`config.mk`:
```
export PLATFORM = ihp-sg13g2
export DESIGN_NAME = mips_branch_ctrl
export DESIGN_NICKNAME = d
export VERILOG_FILES = /design/src/rtl/mips_pkg.sv /design/src/rtl/mips_branch_hazard_detect.sv /design/src/rtl/mips_branch_ctrl.sv
export SDC_FILE = /design/constraint.sdc
export NUM_CORES = 1
export LEC_CHECK = 0
export ABC_CLOCK_PERIOD_IN_PS = 1060
export BUFFER_PORTS_ARGS = -buffer_cell sg13g2_buf_4
export CAP_MARGIN = 20
export CORE_AREA = 25 25 88 91
export CTS_CLUSTER_SIZE = 7
export DETAILED_ROUTE_END_ITERATION = 10
export DIE_AREA = 0 0 113 116
export HOLD_SLACK_MARGIN = 0.1
export MAX_ROUTING_LAYER = Metal4
export RECOVER_POWER = 100
export SYNTH_ARGS = -nofsm -noshare
export SYNTH_HDL_FRONTEND = slang
export SYNTH_SLANG_ARGS = --single-unit
```
`constraint.sdc`:
```
create_clock -name clk -period 1.06 [get_ports clk]
set_input_delay 0.106 -clock clk [delete_from_list [all_inputs] [get_ports clk]]
set_output_delay 0.106 -clock clk [all_outputs]
set_load 0.01 [all_outputs]
```
`src/rtl/mips_pkg.sv`:
```
// rtl/mips_pkg.sv - shared types for the MIPS ID-stage branch sequencer
package mips_pkg;

    // Branch sequencer states; encodings are visible on br_state for debug
    typedef enum logic [1:0] {
        BR_IDLE    = 2'd0,
        BR_STALL   = 2'd1,
        BR_RESOLVE = 2'd2
    } t_br_state;

    // Branch comparator operand source
    typedef enum logic [1:0] {
        FWD_RF  = 2'b00,
        FWD_MEM = 2'b01
    } t_fwd_sel;

    // Largest hazard count the sequencer ever has to wait out
    localparam int MAX_BR_STALL = 2;

    // Larger of two unsigned stall counts
    function automatic logic [1:0] cnt_max2(input logic [1:0] a, input logic [1:0] b);
        return (a > b) ? a : b;
    endfunction

endpackage

```
`src/rtl/mips_branch_hazard_detect.sv`:
```
// rtl/mips_branch_hazard_detect.sv - per-operand branch hazard count and comparator forward select
module mips_branch_hazard_detect
    import mips_pkg::*;
#(
    parameter int REG_ADDR_W = 5,
    parameter int CNT_W      = 2
) (
    input  logic [REG_ADDR_W-1:0] i_reg,
    input  logic                  i_ex_reg_write,
    input  logic                  i_ex_mem_read,
    input  logic [REG_ADDR_W-1:0] i_ex_rd,
    input  logic                  i_mem_reg_write,
    input  logic                  i_mem_mem_read,
    input  logic [REG_ADDR_W-1:0] i_mem_rd,
    output logic [CNT_W-1:0]      o_hazard_cnt,
    output t_fwd_sel              o_fwd_sel
);

    logic w_reg_nonzero;
    logic w_ex_match;
    logic w_mem_match;

    // $zero is hardwired, so a write to it never creates a dependency
    assign w_reg_nonzero = (i_reg != '0);
    assign w_ex_match    = w_reg_nonzero && i_ex_reg_write  && (i_ex_rd  == i_reg);
    assign w_mem_match   = w_reg_nonzero && i_mem_reg_write && (i_mem_rd == i_reg);

    // EX producer dominates MEM: the younger value is the one the branch needs.
    // An EX load needs two cycles (through MEM), an EX ALU op one cycle (then forwarded
    // from MEM), and a MEM load one cycle (then read from the write-before-read regfile).
    always_comb begin
        o_hazard_cnt = '0;
        if (w_ex_match) begin
            o_hazard_cnt = i_ex_mem_read ? CNT_W'(2) : CNT_W'(1);
        end else if (w_mem_match && i_mem_mem_read) begin
            o_hazard_cnt = CNT_W'(1);
        end
    end

    // A MEM ALU result is ready for the comparator unless an EX write shadows it
    always_comb begin
        o_fwd_sel = FWD_RF;
        if (w_mem_match && !i_mem_mem_read && !w_ex_match) begin
            o_fwd_sel = FWD_MEM;
        end
    end

endmodule

```
`src/rtl/mips_branch_ctrl.sv`:
```
// rtl/mips_branch_ctrl.sv - ID-stage branch stall/forward/redirect sequencer; optional MIPS_BRANCH_STATS_EN counters
module mips_branch_ctrl
    import mips_pkg::*;
#(
    parameter int REG_ADDR_W = 5,
    parameter int CNT_W      = 2
) (
    input  logic                  clk,
    input  logic                  rst_n,
    input  logic                  pipe_hold,
    input  logic                  id_valid,
    input  logic                  id_is_branch,
    input  logic [REG_ADDR_W-1:0] id_rs,
    input  logic [REG_ADDR_W-1:0] id_rt,
    input  logic                  ex_reg_write,
    input  logic                  ex_mem_read,
    input  logic [REG_ADDR_W-1:0] ex_rd,
    input  logic                  mem_reg_write,
    input  logic                  mem_mem_read,
    input  logic [REG_ADDR_W-1:0] mem_rd,
    input  logic                  beq_valid,
    output logic                  stall_if_id,
    output logic                  flush_if_id,
    output logic                  pc_sel_branch,
    output logic [1:0]            fwd_sel_a,
    output logic [1:0]            fwd_sel_b,
`ifdef MIPS_BRANCH_STATS_EN
    output logic [31:0]           stat_taken,
    output logic [31:0]           stat_stall,
`endif
    output logic [1:0]            br_state
);

    t_br_state          r_state;
    logic [CNT_W-1:0]   r_cnt;

    logic [CNT_W-1:0]   w_hz_a;
    logic [CNT_W-1:0]   w_hz_b;
    t_fwd_sel           w_fwd_a;
    t_fwd_sel           w_fwd_b;
    logic [CNT_W-1:0]   w_need;
    logic               w_branch;
    logic               w_stall;
    logic               w_redirect;

    mips_branch_hazard_detect #(
        .REG_ADDR_W (REG_ADDR_W),
        .CNT_W      (CNT_W)
    ) u_hz_rs (
        .i_reg           (id_rs),
        .i_ex_reg_write  (ex_reg_write),
        .i_ex_mem_read   (ex_mem_read),
        .i_ex_rd         (ex_rd),
        .i_mem_reg_write (mem_reg_write),
        .i_mem_mem_read  (mem_mem_read),
        .i_mem_rd        (mem_rd),
        .o_hazard_cnt    (w_hz_a),
        .o_fwd_sel       (w_fwd_a)
    );

    mips_branch_hazard_detect #(
        .REG_ADDR_W (REG_ADDR_W),
        .CNT_W      (CNT_W)
    ) u_hz_rt (
        .i_reg           (id_rt),
        .i_ex_reg_write  (ex_reg_write),
        .i_ex_mem_read   (ex_mem_read),
        .i_ex_rd         (ex_rd),
        .i_mem_reg_write (mem_reg_write),
        .i_mem_mem_read  (mem_mem_read),
        .i_mem_rd        (mem_rd),
        .o_hazard_cnt    (w_hz_b),
        .o_fwd_sel       (w_fwd_b)
    );

    assign w_branch = id_valid && id_is_branch;
    assign w_need   = (w_hz_a > w_hz_b) ? w_hz_a : w_hz_b;

    // Stall and redirect depend on the current decode in IDLE, so they stay combinational;
    // pipe_hold wins so a frozen pipeline never sees a redirect it would lose
    always_comb begin
        w_stall    = 1'b0;
        w_redirect = 1'b0;
        if (pipe_hold) begin
            w_stall = 1'b1;
        end else begin
            case (r_state)
                BR_IDLE: begin
                    if (w_branch && (w_need != '0)) begin
                        w_stall = 1'b1;
                    end else if (w_branch) begin
                        w_redirect = beq_valid;
                    end
                end
                BR_STALL:   w_stall    = 1'b1;
                BR_RESOLVE: w_redirect = beq_valid;
                default:    w_stall    = 1'b0;
            endcase
        end
    end

    // Sequencer: counts out the operand hazard, then gives the comparator one resolve cycle
    always_ff @(posedge clk) begin
        if (!rst_n) begin
            r_state <= BR_IDLE;
            r_cnt   <= '0;
        end else if (!pipe_hold) begin
            case (r_state)
                BR_IDLE: begin
                    if (w_branch && (w_need != '0)) begin
                        r_cnt   <= w_need - CNT_W'(1);
                        r_state <= (w_need == CNT_W'(MAX_BR_STALL)) ? BR_STALL : BR_RESOLVE;
                    end
                end
                BR_STALL: begin
                    r_cnt <= r_cnt - CNT_W'(1);
                    if (r_cnt <= CNT_W'(1)) begin
                        r_state <= BR_RESOLVE;
                    end
                end
                BR_RESOLVE: begin
                    r_state <= BR_IDLE;
                end
                default: begin
                    r_state <= BR_IDLE;
                    r_cnt   <= '0;
                end
            endcase
        end
    end

`ifdef MIPS_BRANCH_STATS_EN
    logic [31:0] r_stat_taken;
    logic [31:0] r_stat_stall;

    // Event counters; frozen-pipeline cycles are not branch stalls and are skipped
    always_ff @(posedge clk) begin
        if (!rst_n) begin
            r_stat_taken <= '0;
            r_stat_stall <= '0;
        end else begin
            if (w_redirect) begin
                r_stat_taken <= r_stat_taken + 32'd1;
            end
            if (w_stall && !pipe_hold) begin
                r_stat_stall <= r_stat_stall + 32'd1;
            end
        end
    end

    assign stat_taken = r_stat_taken;
    assign stat_stall = r_stat_stall;
`endif

    assign stall_if_id   = w_stall;
    assign flush_if_id   = w_redirect;
    assign pc_sel_branch = w_redirect;
    assign fwd_sel_a     = w_fwd_a;
    assign fwd_sel_b     = w_fwd_b;
    assign br_state      = r_state;

endmodule
```
`ihp-sg13g2_excerpts/config.mk`:
```
# Excerpt of ihp-sg13g2/config.mk
# A value set with ?= is a default, which the design's own settings replace.
export DONT_USE_CELLS += \
sg13g2_lgcp_1 \
sg13g2_sighold \
sg13g2_slgcp_1 \
sg13g2_dfrbp_2
export CORE_MARGIN ?= 17.5
export PLACE_DENSITY ?= 0.65
export MIN_ROUTING_LAYER    ?= Metal2
export MAX_ROUTING_LAYER    ?= Metal5
```
`ihp-sg13g2_excerpts/tech.lef`:
```
# Excerpt of ihp-sg13g2/lef/sg13g2_tech.lef
LAYER Metal1
  TYPE ROUTING ;
  DIRECTION HORIZONTAL ;
  PITCH 0.42 ;
  WIDTH 0.16 ;
END Metal1
LAYER Metal2
  TYPE ROUTING ;
  DIRECTION VERTICAL ;
  PITCH 0.48 ;
  WIDTH 0.20 ;
END Metal2
LAYER Metal3
  TYPE ROUTING ;
  DIRECTION HORIZONTAL ;
  PITCH 0.42 ;
  WIDTH 0.20 ;
END Metal3
LAYER Metal4
  TYPE ROUTING ;
  DIRECTION VERTICAL ;
  PITCH 0.48 ;
  WIDTH 0.20 ;
END Metal4
LAYER Metal5
  TYPE ROUTING ;
  DIRECTION HORIZONTAL ;
  PITCH 0.42 ;
  WIDTH 0.20 ;
END Metal5
# Excerpt of ihp-sg13g2/lef/sg13g2_stdcell.lef
SITE CoreSite
  CLASS CORE ;
  SIZE 0.48 BY 3.78 ;
END CoreSite
```
`ihp-sg13g2_excerpts/setRC.tcl`:
```
# Excerpt of ihp-sg13g2/setRC.tcl
# Resistance in kohm and capacitance in pF, per um of wire. Final timing uses extracted values instead.
set_layer_rc -layer Metal2 -resistance 2.53519E-03 -capacitance 1.69121E-04
set_layer_rc -layer Metal3 -resistance 1.54329E-03 -capacitance 1.82832E-04
set_layer_rc -layer Metal4 -resistance 6.31424E-04 -capacitance 1.66454E-04
set_layer_rc -layer Metal5 -resistance 6.84051E-04 -capacitance 8.57431E-05
set_wire_rc -signal -resistance 2.07259E-03 -capacitance 1.73072E-04
set_wire_rc -clock -resistance 2.48603E-03 -capacitance 1.44812E-04
```
`ihp-sg13g2_excerpts/cells.lib`:
```
/* Parts of the Liberty data used for synthesis and timing (excerpt, values as in the source). It
   holds, for a selection of cell families, the type with the most total area after synthesis. Some
   cells of the worst setup path after synthesis are included. Delay tables are given for some arcs
   of that path. Where several tables fit an arc's edges, the slowest sets its delay; tables that
   set no delay on this path are left out. Everything else is left out. */
/* ihp-sg13g2/lib/sg13g2_stdcell_typ_1p20V_25C.lib */
library (sg13g2_stdcell_typ_1p20V_25C) {
  delay_model : table_lookup;
  capacitive_load_unit (1,pf);
  leakage_power_unit : "1pW";
  time_unit : "1ns";
  voltage_unit : "1V";
  input_threshold_pct_fall : 50;
  input_threshold_pct_rise : 50;
  nom_temperature : 25;
  nom_voltage : 1.2;
  output_threshold_pct_fall : 50;
  output_threshold_pct_rise : 50;
  slew_lower_threshold_pct_fall : 20;
  slew_lower_threshold_pct_rise : 20;
  slew_upper_threshold_pct_fall : 80;
  slew_upper_threshold_pct_rise : 80;
  operating_conditions (sg13g2_stdcell_typ_1p20V_25C) {
    process : 1;
    temperature : 25;
    voltage : 1.2;
  }
  lu_table_template (TIMING_DELAY_7x7ds1) {
    variable_1 : input_net_transition;
    variable_2 : total_output_net_capacitance;
  }
  cell (sg13g2_a221oi_1) {
    area : 14.5152;
    cell_leakage_power : 157.856;
    pin (Y) {
      direction : "output";
      function : "!((A1*A2)+(B1*B2)+C1)";
      max_capacitance : 0.3;
    }
    pin (A1) {
      direction : "input";
      capacitance : 0.00296655;
    }
    pin (A2) {
      direction : "input";
      capacitance : 0.00300247;
    }
    pin (B1) {
      direction : "input";
      capacitance : 0.00292453;
    }
    pin (B2) {
      direction : "input";
      capacitance : 0.00302059;
    }
    pin (C1) {
      direction : "input";
      capacitance : 0.0028559;
    }
  }
  cell (sg13g2_and3_1) {
    area : 12.7008;
    pin (X) {
      direction : "output";
      function : "(A*B*C)";
      max_capacitance : 0.3;
      timing () {
        related_pin : "C";
        timing_sense : positive_unate;
        timing_type : combinational;
        cell_rise (TIMING_DELAY_7x7ds1) {
          index_1 ("0.0186, 0.0966, 0.174, 0.3294, 0.6408, 1.263, 2.5074");
          index_2 ("0.001, 0.0234, 0.039, 0.0648, 0.108, 0.18, 0.3");
          values ( \
            "0.102966, 0.178324, 0.22243, 0.294124, 0.413739, 0.612853, 0.944214", \
            "0.132, 0.208011, 0.252019, 0.323793, 0.443281, 0.642261, 0.973695", \
            "0.152779, 0.230248, 0.274508, 0.346346, 0.466001, 0.665074, 0.997022", \
            "0.18448, 0.264937, 0.309197, 0.381143, 0.500783, 0.699853, 1.03113", \
            "0.230182, 0.31692, 0.361601, 0.433694, 0.553215, 0.752401, 1.08406", \
            "0.288852, 0.39, 0.4359, 0.508476, 0.62829, 0.827051, 1.15799", \
            "0.366046, 0.489932, 0.541633, 0.617824, 0.73948, 0.938305, 1.27002" \
          );
        }
      }
    }
    pin (A) {
      direction : "input";
      capacitance : 0.00253572;
    }
    pin (B) {
      direction : "input";
      capacitance : 0.00251441;
    }
    pin (C) {
      direction : "input";
      capacitance : 0.00252248;
    }
  }
  cell (sg13g2_dfrbpq_1) {
    area : 48.9888;
    cell_leakage_power : 510.516;
    pin (Q) {
      direction : "output";
      function : "IQ";
      max_capacitance : 0.3;
    }
    pin (CLK) {
      direction : "input";
      capacitance : 0.00276968;
    }
    pin (D) {
      direction : "input";
      capacitance : 0.00141962;
    }
    pin (RESET_B) {
      direction : "input";
      capacitance : 0.00508666;
    }
    ff (IQ,IQN) {
      clear : "RESET_B'";
      clocked_on : "CLK";
      next_state : "D";
    }
  }
  cell (sg13g2_o21ai_1) {
    area : 9.072;
    cell_leakage_power : 126.64;
    pin (Y) {
      direction : "output";
      function : "!((A1+A2)*B1)";
      max_capacitance : 0.3;
      timing () {
        related_pin : "B1";
        timing_sense : negative_unate;
        timing_type : combinational;
        when : "(!A1 * A2)";
        cell_fall (TIMING_DELAY_7x7ds1) {
          index_1 ("0.0186, 0.0966, 0.174, 0.3294, 0.6408, 1.263, 2.5074");
          index_2 ("0.001, 0.0234, 0.039, 0.0648, 0.108, 0.18, 0.3");
          values ( \
            "0.0305325, 0.125421, 0.189685, 0.295857, 0.473533, 0.769475, 1.2627", \
            "0.0513187, 0.164905, 0.230136, 0.336448, 0.514298, 0.81075, 1.30396", \
            "0.0623565, 0.198658, 0.268314, 0.376429, 0.554242, 0.850408, 1.34397", \
            "0.0764785, 0.250706, 0.332275, 0.450627, 0.633447, 0.929889, 1.42266", \
            "0.0946925, 0.325776, 0.429484, 0.57201, 0.778373, 1.08925, 1.58432", \
            "0.116567, 0.429012, 0.565673, 0.750947, 1.00547, 1.36629, 1.89842", \
            "0.139551, 0.558188, 0.747135, 0.995308, 1.33004, 1.78661, 2.42144" \
          );
        }
      }
    }
    pin (A1) {
      direction : "input";
      capacitance : 0.00337155;
    }
    pin (A2) {
      direction : "input";
      capacitance : 0.0033406;
    }
    pin (B1) {
      direction : "input";
      capacitance : 0.00320963;
    }
  }
  cell (sg13g2_xor2_1) {
    area : 14.5152;
    cell_leakage_power : 184.817;
    pin (X) {
      direction : "output";
      function : "(A^B)";
      max_capacitance : 0.3;
    }
    pin (A) {
      direction : "input";
      capacitance : 0.00574527;
    }
    pin (B) {
      direction : "input";
      capacitance : 0.00513561;
    }
  }
}
```
### Word level (Yosys, flattened, before mapping)

Cells that the tools add are included.

* add/subtract/negate cells: 2
* $mul: 0
* div/mod/pow operators: 0
* $lt $le $gt $ge: 2
* eq/ne operators: 9
* shift-type cells: 0
* mux-type cells: 21
* bitwise logic cells: 2
* reduce and logical (&&, ||, !) cells: 25

Operators with widths (number)
* $eq 5x5->1: 4
* $logic_and 1x1->1: 16
* $mux 2: 8
* $reduce_bool 5->1: 2
* $mux 1: 9
* $pmux 2 s3: 1
* $reduce_and 3->1: 2
* $eq 2x2->1 const B: 2
* $ne 2x2->1 const B: 2
* $pmux 1 s2: 2
* $pmux 2 s2: 1
* $sub 2x1->2 const B: 2
* $logic_not 1->1: 3
* $eq 2x1->1 const B: 1
* $gt 2x2->1: 1
* $le 2x1->1 const B: 1
* $logic_not 2->1: 1
* $not 1->1: 2
* $reduce_bool 2->1: 1

* flip-flop bits (word level): 4
* bits in latches: 0
* RAM bits: 0
* ROM bits: 0
* bits of input ports: 30
* output and inout port bits: 9
* word-level logic and storage cells: 63
* memories kept: 0

### Longest topological paths before layout

* depth after elaboration: 13
* depth in mapped cells: 7
* mapped depth without buffers: 6

### Hierarchy

From an unflattened synthesis, not the netlist that was laid out.

* cells, all modules: 103
* area total of the unflattened synthesis: 1304.5 µm²

Modules (own cells, without submodules)
* mips_branch_ctrl: instances 1, cells each 55, area each 702.1 µm², sequential area each 196.0 µm²
* mips_branch_hazard_detect: instances 2, cells each 24, area each 301.2 µm², sequential area each 0.0 µm²

### Worst setup path before layout

No wires, ideal clock.

* kind: input -> output
* start: in id_rs[0]
* end: out pc_sel_branch
* data arrival time: 981 ps
* data required time: 954 ps
* slack: -27 ps
* stages: 7
* path through: nor4_1 > a221oi_1 > a22oi_1 > o21ai_1 > o21ai_1 > and3_1 > buf_1

* longest elaborated chain between the ends: 13
* elaborated cells on any way between the ends: 17
* those cells by class: order compare: 1; eq/ne: 2; mux: 6; reduce/logical: 8

RTL lines
* from (decl): RTL line mips_branch_ctrl.sv:13 `input logic [REG_ADDR_W-1:0] id_rs,`
* $reduce_bool 5->1: RTL line mips_branch_hazard_detect.sv:24 `assign w_reg_nonzero = (i_reg != '0);`
* $logic_and 1x1->1 (2 in series): RTL line mips_branch_hazard_detect.sv:26 `assign w_mem_match = w_reg_nonzero && i_mem_reg_write && (i_mem_rd == i_reg);`
* $logic_and 1x1->1: RTL line mips_branch_hazard_detect.sv:35 `end else if (w_mem_match && i_mem_mem_read) begin`
* $mux 1: RTL line mips_branch_hazard_detect.sv:35
* $mux 2 *: RTL line mips_branch_hazard_detect.sv:33 `if (w_ex_match) begin`
* $gt 2x2->1: RTL line mips_branch_ctrl.sv:77 `assign w_need = (w_hz_a > w_hz_b) ? w_hz_a : w_hz_b;`
* $mux 2 *: RTL line mips_branch_ctrl.sv:77
* $reduce_bool 2->1 *: RTL line mips_branch_ctrl.sv:89 `if (w_branch && (w_need != '0)) begin`
* $logic_and 1x1->1 *: RTL line mips_branch_ctrl.sv:89
* $mux 1 *: RTL line mips_branch_ctrl.sv:89
* $pmux 1 s2 *: RTL line mips_branch_ctrl.sv:87 `case (r_state)`
* $mux 1 *: RTL line mips_branch_ctrl.sv:84 `if (pipe_hold) begin`
* to (decl): RTL line mips_branch_ctrl.sv:24 `output logic pc_sel_branch,`

Every way passes the cells marked *; elsewhere a longest branch is shown, timed or not.

### Final worst setup path

* start: in id_rs[3]
* end: out stall_if_id

* longest elaborated chain between the ends: 13
* elaborated cells on any way between the ends: 17
* those cells by class: order compare: 1; eq/ne: 2; mux: 6; reduce/logical: 8

RTL lines
* $reduce_bool 5->1: RTL line mips_branch_hazard_detect.sv:24
* $logic_and 1x1->1 (2 in series): RTL line mips_branch_hazard_detect.sv:26
* $logic_and 1x1->1: RTL line mips_branch_hazard_detect.sv:35
* $mux 1: RTL line mips_branch_hazard_detect.sv:35
* $mux 2 *: RTL line mips_branch_hazard_detect.sv:33
* $gt 2x2->1: RTL line mips_branch_ctrl.sv:77
* $mux 2 *: RTL line mips_branch_ctrl.sv:77
* $reduce_bool 2->1 *: RTL line mips_branch_ctrl.sv:89
* $logic_and 1x1->1 *: RTL line mips_branch_ctrl.sv:89
* $mux 1 *: RTL line mips_branch_ctrl.sv:89
* $pmux 1 s2 *: RTL line mips_branch_ctrl.sv:87
* $mux 1 *: RTL line mips_branch_ctrl.sv:84
* to (decl): RTL line mips_branch_ctrl.sv:22 `output logic stall_if_id,`

Marks and branches as above.

### The excerpt's cells in the synthesized netlist

Cells by type
* xor2_1: number 16, total area 232.2 µm²
* dfrbpq_1: number 4, total area 196.0 µm²
* o21ai_1: number 7, total area 63.5 µm²
* a221oi_1: number 4, total area 58.1 µm²
* and3_1: number 3, total area 38.1 µm²
* types not in the excerpt (18): number 60, total area 536.9 µm²
* all cells: number 94, total area 1124.8 µm²

### Worst setup path after synthesis, arc by arc

No wires, ideal clock.

* kind: input -> output
* arrival at the input port: 0.1060 ns

Arcs
* nor4_1: arc A -> Y, edges fall -> rise, input slew 0.0000 ns, fanout 2, load 0.0060 pF, arc delay 0.1689 ns
* a221oi_1: arc A2 -> Y, edges rise -> fall, input slew 0.1606 ns, fanout 2, load 0.0062 pF, arc delay 0.1339 ns
* a22oi_1: arc A1 -> Y, edges fall -> rise, input slew 0.0978 ns, fanout 2, load 0.0063 pF, arc delay 0.1147 ns
* o21ai_1: arc B1 -> Y, edges rise -> fall, input slew 0.0954 ns, fanout 4, load 0.0113 pF, arc delay 0.1033 ns
* o21ai_1: arc A2 -> Y, edges fall -> rise, input slew 0.0869 ns, fanout 1, load 0.0026 pF, arc delay 0.0958 ns
* and3_1: arc C -> X, edges rise -> rise, input slew 0.0722 ns, fanout 2, load 0.0123 pF, arc delay 0.1611 ns
* buf_1: arc A -> X, edges rise -> rise, input slew 0.0677 ns, fanout 1, load 0.0100 pF, arc delay 0.0972 ns

* data arrival time: 0.9808 ns
* data required time: 0.9540 ns
* slack: -0.0268 ns

==> reports/qor.txt <==
Max-cap viol count -> 0
Cell variety after synth -> 23
Final Non-Filler Cells -> 150
Final WS setup -> -0.223 ns
Antenna violations before repair -> 0
Max-fanout violation count -> 0
Mapped Cells -> 94
Total Wirelength -> 4.17 mm
WP data arrival -> 1.18 ns
Hold slack -> 0.147 ns
Yosys warnings -> 1
Setup violators final -> 6
Critical-path cell list -> buf_16 -> buf_16 -> xor2_1 -> nor4_2 -> a22oi_1 -> o21ai_1 -> nand2b_1 -> a22oi_1 -> buf_4
Pleak -> 142 nW
F_max -> 0.779 GHz
Post-synthesis compound-gate area fraction -> 20.2%
Largest net degree at the start of global routing -> 9
Utilization after layout -> 50.5%
Global-route wire length before repair -> 6.36 mm
Post-route ant nets -> 0
Chip Height -> 116 microns
Share of layout cells above drive strength 1 -> 34.7%
Slew @ Worst Pin -> 0.226 ns
Max H-tree Level -> 1
Nets -> 182
Pwr Total -> 0.000515 W
Inst Count DP -> 143
Largest stage delay, worst path -> 0.19 ns
Vias in the first global route -> 899
Post-synthesis simple-gate area fraction -> 32.6%
Clock transition at the registers of the reported paths -> 0.03 ns
Seq cells post-synth -> 4
Via density -> 5.66
RSZ-0062 raised after global routing -> yes
DP HPWL -> 3.34 mm
Synth Cell Area -> 1120 sq um
Outcome -> complete, but fails checks
Total CTS buffers -> 3
Min Tclk post-route -> 1.28 ns
Ports -> 39
Xor and xnor area share after synthesis -> 20.6%
CP required -> 0.95 ns
Layout area overhead -> 80.2%
Die Wd -> 113 microns
Std-Cell Rows -> 17
Post-route DRC violation count -> 0
GRT Resource Usage Total -> 6.18%
Crit share post-route -> 121%
CTS tree -> built
Relative slew slack -> 91.0%
Clk buf depth -> 2
Crit path capture type -> output port
Global route overflow -> 0
Crit-path max FO -> 4
Mux cell area share after synthesis -> 1.61%
Die ar. -> 13,100 sq um
Final instance area -> 2030 sq um
PwrDens -> 254 nW/um^2
I/O Buffers -> 36
Clock insertion delay at the later pin of the skew report -> 0.14 ns
Critical path class -> primary input to output port
Register area share after synthesis -> 17.4%
Failing checks -> negative setup slack
Ant. Diodes -> 0
Root buffer cell -> buf_2
Worst min-delay path class -> primary input to flop
Mean cell area of the mapped netlist -> 12.0 sq um
Initial DRC Count -> 56
Gpl congestion -> 0.698
VDD IR max -> 0.000900 V
Final hold viol count -> 0
Pins Over Slew Limit -> 0
Well-Tap Cells -> 0
CP max-delay cell -> nor4_2
Commonest cells after routing, fill and taps aside -> buf_4, xor2_1, buf_1
Largest family of logic cells by synthesized area -> simple AND/OR/NAND/NOR gates
Clock tree sinks -> 4
Commonest non-fill, non-tap cell in the layout -> buf_4
Area of the core -> 4010 sq um
Detailed-route via count -> 849
WL per Instance -> 27.8 microns
First-pass iteration count of the detailed router -> 4
Crit start category -> primary input
Dpl cell area -> 1760 sq um
Fin Clk Skew -> 0.00205 ns
Initial cell density of the core -> 28.1%
[logic make-up after synthesis]
kind of cell,after synthesis
other,2
AO/OA/AOI/OAI,21
AND/OR/NAND/NOR,38
buffers and inverters,12
XOR/XNOR,16
flip-flops,4
multiplexers,1
[sequential cells by signal, summed over array words and instances, names as in the netlist]
name / cells
br_state: 2
r_cnt: 2
[worst max-delay path: cells and delay by family]
family	cells	cell delay, ns
AOI/OAI and AO/OA	3	0.42
and+or+nand+nor	2	0.29
buffers and inverters	3	0.25
xor gates and xnor gates	1	0.11
[repair_timing]
item | in CTS | in global routing
setup buffers | 9 | 4
gates resized for setup | 12 | 9
pin swaps | 7 | 10
setup endpoints to repair | 5 | 9
hold buffers | 0 | 0
cloned | 0 | 0
[report_power, final]
group	switching, W	internal (W)
Clock	0.0000387	0.0000552
Combinational	0.0000866	0.000129
Sequential	0.000000413	0.000205
[stage by stage]
step	worst slack (ns)	TNS, ns
2_1_floorplan	0.0191	0
3_3_place_gp	-0.177	-1.00
3_5_place_dp	-0.205	-1.20
4_1_cts	-0.180	-0.743
5_1_grt	-0.340	-1.68
6_report	-0.223	-0.927
[Yosys cell counts]
master / n / area share [%]
a22oi_1: 4 / 3.9
a221oi_1: 4 / 5.2
or2_1: 4 / 3.2
nor3_1: 3 / 2.4
nor2_1: 5 / 3.2
xor2_1: 16 / 21
mux2_1: 1 / 1.6
nor4_1: 5 / 4.8
tiehi: 1 / 0.65
nor4_2: 2 / 3.9
buf_1: 3 / 1.9
and2_1: 2 / 1.6
nand3_1: 2 / 1.6
inv_1: 9 / 4.4
a21o_1: 2 / 2.3
nand2b_1: 1 / 0.81
tielo: 1 / 0.65
and3_1: 3 / 3.4
dfrbpq_1: 4 / 17
nor2b_1: 3 / 2.4
a21oi_1: 4 / 3.2
o21ai_1: 7 / 5.6
nand2_1: 8 / 5.2
[layer usage]
layer	vias up	global-route usage (%)	wire, microns
Metal5	-	-	0
Metal4	0	0.387	191
Metal3	37	6.77	1780
Metal2	376	11.2	2190
Metal1	436	-	-
[path summary, 6_finish.rpt]
| check | start | end | slack [ns] | cells after the start |
|---|---|---|---|---|
| worst min-delay path | rst_n | r_cnt[1] | 0.15 | 3 |
| worst max-delay path | id_rs[3] | stall_if_id | -0.22 | 9 |
| worst min register to register | r_cnt[1] | r_cnt[1] | 0.37 | 2 |
| worst max register to register | br_state[1] | r_cnt[0] | 0.20 | 5 |
[area by class of cell]
type / instances / area, sq um
Fill cell: 238 / 1980
Multi-Input combinational cell: 76 / 902
Timing Repair Buffer: 52 / 809
Sequential cell: 4 / 196
Inverter: 9 / 49.0
Tie cell: 6 / 43.5
Clock buffer: 3 / 27.2
Power figures use the tool's default switching activity.
